--- src/rtl/sound_level_pkg.sv ---
// Shared helpers for the multichannel sound level meter: saturating magnitude,
// clip detection and window-counter width.
package sound_level_pkg;

  localparam int unsigned SAMPLES_DEF = 64;
  localparam int unsigned CNT_W_DEF   = $clog2(SAMPLES_DEF);

  function automatic int unsigned cnt_w(input int unsigned samples);
    return (samples < 32'd2) ? 32'd1 : $clog2(samples);
  endfunction

  // The most negative code is mapped onto the most positive before scaling down.
  function automatic logic [63:0] sat_mag(input logic signed [63:0] s, input int w, input int lw);
    logic signed [63:0] lim;
    logic [63:0]        a;
    lim = (64'sd1 <<< (w - 1)) - 64'sd1;
    if (s < -lim) begin
      a = lim;
    end else if (s < 64'sd0) begin
      a = -s;
    end else begin
      a = s;
    end
    return a >> (w - 1 - lw);
  endfunction

  function automatic logic is_clip(input logic signed [63:0] s, input int w);
    logic signed [63:0] lim;
    lim = (64'sd1 <<< (w - 1)) - 64'sd1;
    return (s == lim) || (s == (-lim - 64'sd1));
  endfunction

endpackage

--- src/rtl/sound_level_chan.sv ---
// One metering channel: window max/clip accumulators plus optional peak hold
// (compiled in with SOUND_LEVEL_PEAK_HOLD_EN).
module sound_level_chan
  import sound_level_pkg::*;
#(
  parameter int W            = 16,
  parameter int LW           = 8,
  parameter int HOLD_WINDOWS = 8,
  parameter int DECAY        = 4
) (
  input  logic                 clk,
  input  logic                 reset,
  input  logic                 ready,
  input  logic                 last,
  input  logic signed [W-1:0]  sample,
  output logic [LW-1:0]        level,
  output logic                 clip,
  output logic [LW-1:0]        peak
);

  logic [LW-1:0] acc_q, acc_d, level_q, level_d;
  logic          clip_acc_q, clip_acc_d, clip_q, clip_d;
  logic [LW-1:0] mag_s, win_max_s;
  logic          hit_s;

  always_comb begin
    mag_s      = LW'(sat_mag(64'(sample), W, LW));
    hit_s      = is_clip(64'(sample), W);
    win_max_s  = (mag_s > acc_q) ? mag_s : acc_q;
    acc_d      = acc_q;
    clip_acc_d = clip_acc_q;
    level_d    = level_q;
    clip_d     = clip_q;
    if (ready) begin
      if (last) begin
        level_d    = win_max_s;
        clip_d     = clip_acc_q | hit_s;
        acc_d      = '0;
        clip_acc_d = 1'b0;
      end else begin
        acc_d      = win_max_s;
        clip_acc_d = clip_acc_q | hit_s;
      end
    end else begin
      acc_d      = acc_q;
      clip_acc_d = clip_acc_q;
    end
  end

  always_ff @(posedge clk or posedge reset) begin
    if (reset) begin
      acc_q      <= '0;
      clip_acc_q <= 1'b0;
      level_q    <= '0;
      clip_q     <= 1'b0;
    end else begin
      acc_q      <= acc_d;
      clip_acc_q <= clip_acc_d;
      level_q    <= level_d;
      clip_q     <= clip_d;
    end
  end

  assign level = level_q;
  assign clip  = clip_q;

`ifdef SOUND_LEVEL_PEAK_HOLD_EN
  localparam int HOLD_W = $clog2(HOLD_WINDOWS + 1);

  logic [LW-1:0]     peak_q, peak_d, dec_s;
  logic [HOLD_W-1:0] hold_q, hold_d;
  int                dec_i;

  // Peak follows a new high at once, otherwise holds, then decays toward level.
  always_comb begin
    dec_i  = int'(peak_q) - DECAY;
    dec_s  = (dec_i < 0) ? '0 : LW'(dec_i);
    peak_d = peak_q;
    hold_d = hold_q;
    if (ready && last) begin
      if (win_max_s >= peak_q) begin
        peak_d = win_max_s;
        hold_d = HOLD_W'(HOLD_WINDOWS);
      end else if (hold_q != '0) begin
        hold_d = hold_q - 1'b1;
      end else begin
        peak_d = (dec_s > win_max_s) ? dec_s : win_max_s;
      end
    end else begin
      peak_d = peak_q;
    end
  end

  always_ff @(posedge clk or posedge reset) begin
    if (reset) begin
      peak_q <= '0;
      hold_q <= '0;
    end else begin
      peak_q <= peak_d;
      hold_q <= hold_d;
    end
  end

  assign peak = peak_q;
`else
  assign peak = '0;
`endif

endmodule

--- src/rtl/sound_level_mc.sv ---
// Multichannel sound level meter top: shared window counter and level_valid,
// one sound_level_chan per channel. Optional peak hold: SOUND_LEVEL_PEAK_HOLD_EN.
module sound_level_mc
  import sound_level_pkg::*;
#(
  parameter int CHANNELS     = 2,
  parameter int W            = 16,
  parameter int LW           = 8,
  parameter int SAMPLES      = 64,
  parameter int HOLD_WINDOWS = 8,
  parameter int DECAY        = 4
) (
  input  logic                   clk,
  input  logic                   reset,
  input  logic                   ready,
  input  logic [CHANNELS*W-1:0]  audio,
  output logic [CHANNELS*LW-1:0] level,
  output logic [CHANNELS-1:0]    clip,
  output logic [CHANNELS*LW-1:0] peak,
  output logic                   level_valid
);

  localparam int CNT_W = int'(cnt_w(SAMPLES));

  logic [CNT_W-1:0] cnt_q, cnt_d;
  logic             level_valid_q, level_valid_d;
  logic             last_s;

  always_comb begin
    last_s        = (cnt_q == CNT_W'(SAMPLES - 1));
    level_valid_d = ready & last_s;
    cnt_d         = cnt_q;
    if (ready) begin
      cnt_d = last_s ? '0 : cnt_q + 1'b1;
    end else begin
      cnt_d = cnt_q;
    end
  end

  always_ff @(posedge clk or posedge reset) begin
    if (reset) begin
      cnt_q         <= '0;
      level_valid_q <= 1'b0;
    end else begin
      cnt_q         <= cnt_d;
      level_valid_q <= level_valid_d;
    end
  end

  assign level_valid = level_valid_q;

  for (genvar c = 0; c < CHANNELS; c++) begin : g_chan
    sound_level_chan #(
      .W            (W),
      .LW           (LW),
      .HOLD_WINDOWS (HOLD_WINDOWS),
      .DECAY        (DECAY)
    ) u_chan (
      .clk    (clk),
      .reset  (reset),
      .ready  (ready),
      .last   (last_s),
      .sample (audio[c*W +: W]),
      .level  (level[c*LW +: LW]),
      .clip   (clip[c]),
      .peak   (peak[c*LW +: LW])
    );
  end

endmodule

--- config.mk ---
export PLATFORM = asap7
export DESIGN_NAME = sound_level_mc
export DESIGN_NICKNAME = d
export VERILOG_FILES = /design/src/rtl/sound_level_pkg.sv /design/src/rtl/sound_level_chan.sv /design/src/rtl/sound_level_mc.sv
export SDC_FILE = /design/constraint.sdc
export NUM_CORES = 1
export LEC_CHECK = 0
export BUFFER_PORTS_ARGS = -buffer_cell BUFx4_ASAP7_75t_R
export CORE_MARGIN = 0.75
export CORE_UTILIZATION = 35
export CORNER = TC
export CTS_CLUSTER_SIZE = 8
export DETAILED_ROUTE_END_ITERATION = 8
export HOLD_SLACK_MARGIN = 2.0
export PLACE_DENSITY = 0.51
export SYNTH_ARGS = -nofsm -noshare
export SYNTH_HDL_FRONTEND = slang
export SYNTH_SLANG_ARGS = --single-unit
--- constraint.sdc ---
# times in ps, capacitances in fF
create_clock -name clk -period 540 [get_ports clk]
set_input_delay 54 -clock clk [delete_from_list [all_inputs] [get_ports clk]]
set_output_delay 54 -clock clk [all_outputs]
set_load 0.5 [all_outputs]
==> results of run 1 <==
## metrics by stage
stage | worst slack, ps | cells
after detailed placement | 34.7 | 615
after floorplan | 83.6 | 509
final | 95.3 | 623
after global placement | 38.0 | 615
after global routing | 84.2 | 623
after CTS | 96.8 | 623
## state kept, by name, indices dropped and copies added, names as in the netlist
register,flops
g_chan.u_chan.level,16
g_chan.u_chan.clip,2
level_valid,1
g_chan.u_chan.acc_q,16
g_chan.u_chan.clip_acc_q,2
cnt_q,6
## routing by layer
metal	share of wire	vias to the layer above
M3	0.52	179
M2	0.40	2427
M4	0.047	51
M7	0	-
M1	-	1689
M5	0.032	0
M6	0	0
## report_power, final
group	internal [W]	leakage, nW	switching, W
Sequential	0.000146	7.82	0.0000440
Clock	0.0000273	1.07	0.0000320
Combinational	0.000150	37.8	0.000119
## cells in the final DEF (no fill, tap or decap), types with 18 or more instances in the layout
master	Yosys	routed
BUFx4	0	58
INVx1	55	54
DFFASRHQNx1	43	43
TIEHIx1	1	43
AND3x1	25	25
NOR2x1	24	24
AO21x1	20	20
OA21x2	19	19
AND4x1	18	18
AND2x2	18	18
## final cells by class
cell class,instances,share of cell area
clock buffers,7,0.0118
multi-input cells,302,0.534
tie cells,59,0.0386
well taps,94,0.0409
inverters,55,0.0362
clock inverters,1,0.00131
repair buffers,62,0.0934
flip-flops and latches,43,0.244
## worst max-delay path by stage
stage	endpoint	cells past startpoint	from	slack, ps
final	g_chan[1].u_chan.acc_q[2]	10	audio[23]	95
after CTS	g_chan[1].u_chan.acc_q[2]	10	audio[23]	97
after detailed placement	g_chan[1].u_chan.acc_q[2]	10	audio[23]	35
after floorplan	g_chan[0].u_chan.acc_q[6]	12	audio[3]	84
after global placement	g_chan[1].u_chan.acc_q[2]	10	audio[23]	38
after global routing	g_chan[1].u_chan.acc_q[2]	10	audio[23]	84
## logic make-up after synthesis
family,synth area share
and+or+nand+nor,0.281
AOI/OAI and AO/OA,0.269
buffers and inverters,0.107
DFF,0.279
xor gates and xnor gates,0.0604
other,0.00150
adders and majority gates,0.00225
## worst max-delay path: cells and delay by family
family / cells / cell delay [ps]
AOI/OAI and AO/OA: 4 / 135
buffers and inverters: 1 / 30
and+or+nand+nor: 5 / 259
==> flow_summary_export.csv, run 1 <==
group,metric,value,unit
sta,setup_tns,0,ps
finish,fillers,865,
worst_setup_path,cp_max_fo,10,
finish,final_area,66.9,sq um
routing,dr.pass1.iters,3,
sta,period_needed,445,ps
logic_synthesis,ys_seq_area_frac,0.279,
sta,maxSlewHeadroom,0.382,
worst_setup_path,cp.required,577,ps
sta,report.final.slew_viol_count,0,
worst_hold_path,hp-class,"in -> async",
grt,grtUsageTotal,0.0728,
routing,viasPerCell,6.98,
floorplan,pin_count,70,
worst_setup_path,start_kind,"input pin",
power_and_ir_drop,power.total,0.000519,W
logic_synthesis,syn_inst,452,
sta,tightest_slew,198,ps
routing,first_iter_violations,111,
worst_setup_path,rrSetupSlack,148,ps
run_status,status,"finished, final reports clean",
worst_setup_path,critical_path_class,"in -> reg",
sta,fin_crit_sh,0.824,
finish,syn_to_final_growth,14.6,%
place,place_area,66.1,sq um
logic_synthesis,yosysWarnings,1,
grt,use_m3,0.159,
worst_setup_path,r2r_cells,9,
power_and_ir_drop,peakVddDrop,2250,uV
floorplan,dieArea,208,sq um
clocking,cts_setup_buffers,0,
sta,rsz0062_at_grt,"false",
clocking,cts_resized,0,
sta,finClkSkew,3.17,ps
routing,routed_wl,1240,um
routing,avgRoutedWirePerCell,1.98,um
clocking,clockBufferDepth,2,
finish,drive_above_1_share,0.333,
grt,grt.m2_usage,0.155,
logic_synthesis,yosysMostFrequentCell,"INVx1",
worst_setup_path,cpMostUsedCell,"OR4x1",
grt,grt_pass1_vias,4087,
grt,busiest_layer,"M3",
clocking,htree_levels,2,
routing,ant_nets,0,
place,dp_hpwl,958,um
finish,insertedDiodeCount,0,
grt,grt_overflow_total,0,
grt,grt_use_m4,0.0167,
clocking,clock_latency,58,ps
sta,hold_viol,0,
logic_synthesis,synthTopCellsByArea,"DFFASRHQNx1, BUFx2, INVx1",
power_and_ir_drop,power_density,7750,nW/um^2
clocking,cts_hold_buf,0,
routing,wl_m2,492,um
finish,fin_nets,563,
finish,regArea,16.3,sq um
clocking,cts-root-buf,"BUFx4",
routing,dr_wl_m3,644,um
clocking,clkTransAtPathRegs,25,ps
worst_setup_path,max_stage_delay,69,ps
place,place_congestion,0.529,
worst_setup_path,r2r-start,"g_chan[0].u_chan.acc_q[0]",
sta,fmax,2250,MHz
logic_synthesis,ys_ff_latch,43,
logic_synthesis,synth_ff_type,"DFFASRHQNx1",
worst_setup_path,crit_path_end_kind,"register",
clocking,clock_sinks,43,
sta,setup_viol,0,
place,numPortBuffers,53,
logic_synthesis,synth.top_cells.by_count,"INVx1, BUFx2, DFFASRHQNx1, AND3x1, NOR2x1",
job,maxCapViolations,0,
worst_setup_path,cp_cell_sequence,"BUFx4 -> OR5x1 -> OR4x1 -> OR4x1 -> AO32x1 -> OR4x1 -> OA211x2 -> AOI21x1 -> NAND2x1 -> OAI22x1",
worst_setup_path,cp_slowest_cell,"OR5x1",
logic_synthesis,async_reset_ff_frac,1.00,
grt,grt_max_degree,44,
routing,vias,4346,
logic_synthesis,synth_top_area_cell,"DFFASRHQNx1",
floorplan,die_y,14.4,um
sta,holdWs,44.1,ps
floorplan,core_area,164,sq um
floorplan,fp.dieW,14.4,um
worst_setup_path,cp.arrival,482,ps
floorplan,num_rows,47,
logic_synthesis,synth.avg_cell_area,0.129,sq um
floorplan,initial_core_util,0.357,
routing,post-route-drc-count,0,
finish,multiInputGateArea,35.8,sq um
grt,grt_pass1_wl,1980,um
logic_synthesis,synth_top_cell_area_share,0.279,
power_and_ir_drop,power_leakage,46.7,nW
routing,wl_m4,58,um
clocking,tritoncts,"built",
worst_setup_path,timing.rr.end,"g_chan[0].u_chan.level[1]",
finish,postLayoutCoreUtil,0.409,
logic_synthesis,syn_area,58.4,sq um
logic_synthesis,yosysUniqueCellTypes,41,
clocking,cts_buffers,5,
(Power assumes the default switching activity.)
==> run 2: changes to the inputs <==
--- a/config.mk
+++ b/config.mk
@@ -12,7 +12,7 @@
 export CTS_CLUSTER_SIZE = 8
 export DETAILED_ROUTE_END_ITERATION = 8
 export HOLD_SLACK_MARGIN = 2.0
-export PLACE_DENSITY = 0.51
+export PLACE_DENSITY = 0.53
 export SYNTH_ARGS = -nofsm -noshare
 export SYNTH_HDL_FRONTEND = slang
 export SYNTH_SLANG_ARGS = --single-unit
==> constraint.sdc (replaced) <==
# times in ps, capacitances in fF
create_clock -name clk -period 400 [get_ports clk]
set_input_delay 40 -clock clk [delete_from_list [all_inputs] [get_ports clk]]
set_output_delay 40 -clock clk [all_outputs]
set_load 0.5 [all_outputs]
==> run 2 against run 1 <==
- critical path depth rose by 1
- non-clock buffer count rose by 78
- setup slack got worse by 86 ps
- worst hold slack got worse by 17 ps
- register-to-register slack got worse by 120 ps
- cell count rose by 12%
- clock skew rose by 0.98 ps
- sequential share of layout area fell by 2.3 points
- flip-flop and latch count did not move
- design area rose by 11%
- first-iteration DRC count fell by 23%
- sequential power rose by 31%
- largest cell class unchanged
- highest routed layer unchanged
==> flow_summary_export.csv, run 2 (synthesized netlist as in run 1, its figures left out) <==
group,metric,value,unit
run_status,status,"finished, final reports clean",
floorplan,initial_core_util,0.357,
finish,syn_to_final_growth,26.8,%
power_and_ir_drop,power_density,9890,nW/um^2
worst_setup_path,cp_max_fo,6,
routing,top_layer,"M5",
finish,drive_above_1_share,0.421,
floorplan,die_y,14.4,um
finish,final_cell_mix,"BUFx3, BUFx4, INVx1",
sta,holdWs,26.6,ps
routing,ant_nets,0,
finish,final_area,74.1,sq um
place,place_congestion,0.545,
sta,rsz0062_at_grt,"false",
clocking,cts_hold_buf,0,
routing,post-route-drc-count,0,
sta,maxSlewHeadroom,0.581,
worst_setup_path,cp.arrival,431,ps
clocking,tritoncts,"built",
clocking,clkTransAtPathRegs,26,ps
sta,tightest_slew,134,ps
worst_setup_path,crit_path_end_kind,"register",
routing,dr.pass1.iters,3,
place,place_area,73.4,sq um
worst_setup_path,r2r-start,"g_chan[0].u_chan.acc_q[6]",
floorplan,num_rows,47,
grt,grtUsageTotal,0.0750,
floorplan,dieArea,208,sq um
sta,fin_crit_sh,0.976,
place,dp_hpwl,1030,um
worst_setup_path,timing.rr.end,"g_chan[0].u_chan.acc_q[4]",
power_and_ir_drop,peakVddDrop,2320,uV
worst_hold_path,hp-class,"in -> async",
power_and_ir_drop,power_leakage,58.4,nW
clocking,cts-root-buf,"BUFx4",
routing,viasPerCell,6.59,
job,maxCapViolations,0,
floorplan,fp.dieW,14.4,um
floorplan,core_area,164,sq um
finish,fillers,927,
worst_setup_path,start_kind,"input pin",
clocking,clock_sinks,43,
grt,grt_pass1_vias,4526,
worst_setup_path,r2r_cells,10,
clocking,clock_latency,58,ps
routing,avgRoutedWirePerCell,1.81,um
clocking,htree_levels,2,
finish,fin_nets,641,
sta,finClkSkew,4.14,ps
finish,insertedDiodeCount,0,
place,numPortBuffers,53,
floorplan,pin_count,70,
routing,wl_m4,53,um
routing,vias,4608,
worst_setup_path,critical_path_class,"in -> reg",
routing,routed_wl,1270,um
routing,dr_wl_m3,686,um
routing,wl_m2,474,um
grt,grt_overflow_total,0,
sta,fmax,2560,MHz
worst_setup_path,rrSetupSlack,28,ps
sta,report.final.slew_viol_count,0,
finish,layout_commonest_cell,"BUFx3",
grt,grt_pass1_wl,2070,um
worst_setup_path,cp.required,441,ps
sta,period_needed,390,ps
routing,first_iter_violations,86,
clocking,clockBufferDepth,2,
sta,hold_viol,0,
clocking,cts_buffers,5,
sta,setup_viol,0,
grt,grt_max_degree,44,
run 2: worst max-delay path by stage:
stage / from / endpoint / slack [ps] / cells after the start
after global routing: audio[23] / g_chan[1].u_chan.level[0] / 0.3 / 11
after detailed placement: audio[24] / g_chan[1].u_chan.level[1] / -50 / 11
final: audio[23] / g_chan[1].u_chan.level[1] / 10 / 11
after CTS: audio[24] / g_chan[1].u_chan.level[1] / 10 / 11
after floorplan: audio[3] / g_chan[0].u_chan.acc_q[6] / -24 / 11
after global placement: audio[24] / g_chan[1].u_chan.level[0] / -49 / 11
run 2: timing repair:
item	4_1_cts	5_1_grt
setup buffers	0	1
resized for setup	0	0
endpoints found under the setup margin	0	3
run 2: worst max-delay path, cell delays in order:
cell     delay [ps]
BUFx4            23
OR5x1            61
OR4x1            52
OR4x1            44
AO32x1           35
OR4x1            33
OA211x2          35
AOI21x1          29
BUFx3            34
OR2x2            23
AO31x2           20
run 2: cell type report:
| class | instances | area (sq um) | area share |
|---|---|---|---|
| Multi-Input combinational cell | 302 | 36.0 | 0.485 |
| Sequential cell | 43 | 16.3 | 0.220 |
| Timing Repair Buffer | 140 | 13.5 | 0.182 |
| Tap cell | 94 | 2.74 | 0.0370 |
| Tie cell | 59 | 2.58 | 0.0348 |
| Inverter | 55 | 2.41 | 0.0325 |
| Clock buffer | 5 | 0.510 | 0.00689 |
| Clock inverter | 1 | 0.0875 | 0.00118 |
run 2: metal layers:
metal	global-route usage	vias up
M1	-	1843
M2	0.147	2553
M3	0.173	148
M4	0.0152	64
M5	0.0248	0
M6	0	0
M7	0	-
run 2: metrics by stage:
stage                     instances  power [W]  utilization  worst slack, ps  TNS (ps)
after floorplan                 509   0.000560            -            -23.8      -423
after global placement          692   0.000668        0.448            -48.9     -1114
after detailed placement        692   0.000673        0.448            -50.1     -1111
after CTS                       698   0.000737        0.452             9.55         0
after global routing            699   0.000762        0.452            0.305         0
final                           699   0.000732        0.452             9.51         0
run 2: where the power goes:
group	switching [W]	internal, W
Sequential	0.0000524	0.000197
Combinational	0.000179	0.000238
Clock	0.0000421	0.0000241
==> run 3: changes to the inputs <==
--- a/config.mk
+++ b/config.mk
@@ -13,6 +13,8 @@
 export DETAILED_ROUTE_END_ITERATION = 8
 export HOLD_SLACK_MARGIN = 2.0
 export PLACE_DENSITY = 0.53
+export RECOVER_POWER = 100
+export SKIP_CTS_REPAIR_TIMING = 1
 export SYNTH_ARGS = -nofsm -noshare
 export SYNTH_HDL_FRONTEND = slang
 export SYNTH_SLANG_ARGS = --single-unit
==> constraint.sdc (replaced) <==
# times in ps, capacitances in fF
create_clock -name clk -period 357 [get_ports clk]
set_input_delay 35.7 -clock clk [delete_from_list [all_inputs] [get_ports clk]]
set_output_delay 35.7 -clock clk [all_outputs]
set_load 0.5 [all_outputs]
==> run 3 against run 2 <==
- the flow now finishes with violations (setup timing)
- via count grew 5.9%
- cell count grew 5.6%
- register-to-register slack lost 29 ps
- utilization grew 2.9 points
- flip-flop and latch count is the same
- power grew 21%
- critical path depth is the same
- critical path type unchanged
==> flow_summary_export.csv, run 3 (synthesized netlist as in run 1, its figures left out) <==
group,metric,value,unit
run_status,status,"complete, but fails checks",
run_status,violations,"setup timing",
grt,grt_max_degree,44,
clocking,clock_latency,59,ps
finish,postLayoutCoreUtil,0.482,
worst_setup_path,cp_max_fo,6,
sta,period_needed,368,ps
worst_setup_path,cp_slowest_cell,"OR5x1",
sta,holdWs,25.7,ps
routing,ant_nets,0,
finish,final_area,78.9,sq um
sta,rsz0062_at_grt,"true",
grt,grt_pass1_wl,2110,um
worst_setup_path,cp.arrival,408,ps
clocking,clock_sinks,43,
sta,timing.final.ws_setup,-10.5,ps
sta,finClkSkew,4.12,ps
finish,drive_above_1_share,0.460,
floorplan,num_rows,47,
grt,grt_pass1_vias,4638,
floorplan,dieArea,208,sq um
power_and_ir_drop,power_density,11200,nW/um^2
clocking,clockBufferDepth,2,
clocking,cts_buffers,5,
floorplan,core_area,164,sq um
routing,first_iter_violations,94,
floorplan,pin_count,70,
worst_setup_path,cp_cell_sequence,"BUFx12f -> OR5x1 -> OR4x1 -> OR4x1 -> AO32x1 -> OR4x1 -> OA211x2 -> AOI21x1 -> BUFx3 -> OR2x2 -> AO31x2",
finish,layout.cells.non_filler,738,
sta,maxSlewHeadroom,0.393,
sta,hold_viol,0,
finish,fin_nets,678,
routing,post-route-drc-count,0,
routing,dr.pass1.iters,3,
routing,vias,4881,
worst_setup_path,critical_path_class,"in -> reg",
worst_setup_path,crit_path_end_kind,"register",
sta,fmax,2720,MHz
routing,routed_wl,1300,um
floorplan,fp.dieW,14.4,um
place,place_area,75.2,sq um
worst_setup_path,cp.required,398,ps
clocking,clkTransAtPathRegs,26,ps
power_and_ir_drop,peakVddDrop,2770,uV
clocking,htree_levels,2,
sta,setup_tns,-66.2,ps
finish,final_cell_mix,"BUFx3, INVx1, DFFASRHQNx1, TIEHIx1, BUFx4",
clocking,tritoncts,"built",
sta,fin_crit_sh,1.03,
finish,syn_to_final_growth,35.0,%
floorplan,die_y,14.4,um
sta,tightest_slew,194,ps
sta,setup_viol,12,
place,dp_cells,714,
place,place_congestion,0.544,
sta,report.final.slew_viol_count,0,
floorplan,initial_core_util,0.357,
grt,grt_overflow_total,0,
routing,viasPerCell,6.61,
worst_setup_path,cpMostUsedCell,"OR4x1",
job,maxCapViolations,0,
worst_setup_path,max_stage_delay,57,ps
power_and_ir_drop,power_leakage,66.2,nW
routing,avgRoutedWirePerCell,1.77,um
finish,layout_commonest_cell,"BUFx3",
place,numPortBuffers,53,
worst_setup_path,start_kind,"input pin",
finish,insertedDiodeCount,0,
worst_hold_path,hp-class,"in -> reg",
grt,grtUsageTotal,0.0758,
place,dp_hpwl,1030,um
clocking,cts-root-buf,"BUFx4",
[run 3: changes by cell type in the layout (fill, tap and decap cells not counted), sizes merged]
| cell | before | now |
|---|---|---|
| BUF | 145 | 182 |
| INV | 56 | 57 |
| OR3 | 18 | 19 |
[run 3: layout make-up]
class / instances / area (sq um)
Clock buffer: 6 / 0.714
Clock inverter: 2 / 0.175
Fill cell: 877 / 84.9
Inverter: 55 / 2.41
Multi-Input combinational cell: 303 / 36.2
Sequential cell: 43 / 16.3
Tap cell: 94 / 2.74
Tie cell: 59 / 2.58
Timing Repair Buffer: 176 / 17.7
[run 3: metal layers]
metal,vias to the layer above,wire length (um),GRT usage
M3,197,693,0.167
M2,2701,490,0.158
M6,0,0,0
M4,62,55,0.0127
M1,1921,-,-
M5,0,65,0.0288
M7,-,0,0
[run 3: through the flow]
step	total power, W	setup slack (ps)
after floorplan	0.000628	-62.5
after global placement	0.000765	-80.4
after detailed placement	0.000768	-80.5
after CTS	0.000858	-20.3
after global routing	0.000919	-17.3
final	0.000883	-10.5
[run 3: worst max-delay path, delay by kind of cell]
family	cells	cell delay [ps]
buffers and inverters	2	44
AO/OA/AOI/OAI	4	116
AND/OR/NAND/NOR	5	210
[run 3: path summary, 6_finish.rpt]
| path | from | to | slack, ps | cells past startpoint |
|---|---|---|---|---|
| max | audio[23] | g_chan[1].u_chan.level[0] | -11 | 11 |
| min | ready | cnt_q[0] | 26 | 2 |
| max reg2reg | g_chan[0].u_chan.acc_q[1] | g_chan[0].u_chan.acc_q[4] | -1 | 9 |
| min reg2reg | g_chan[1].u_chan.level[5] | g_chan[1].u_chan.level[5] | 62 | 1 |
| max in group asynchronous | reset | g_chan[1].u_chan.acc_q[3] | 274 | 3 |
| min in group asynchronous | reset | g_chan[1].u_chan.level[7] | 40 | 3 |
[run 3: report_power, final]
part	switching, W	leakage (nW)	internal [W]	total [W]
sequential	0.0000504	7.82	0.000221	0.000271
combinational	0.000219	57.3	0.000301	0.000521
clock	0.0000513	1.11	0.0000401	0.0000914
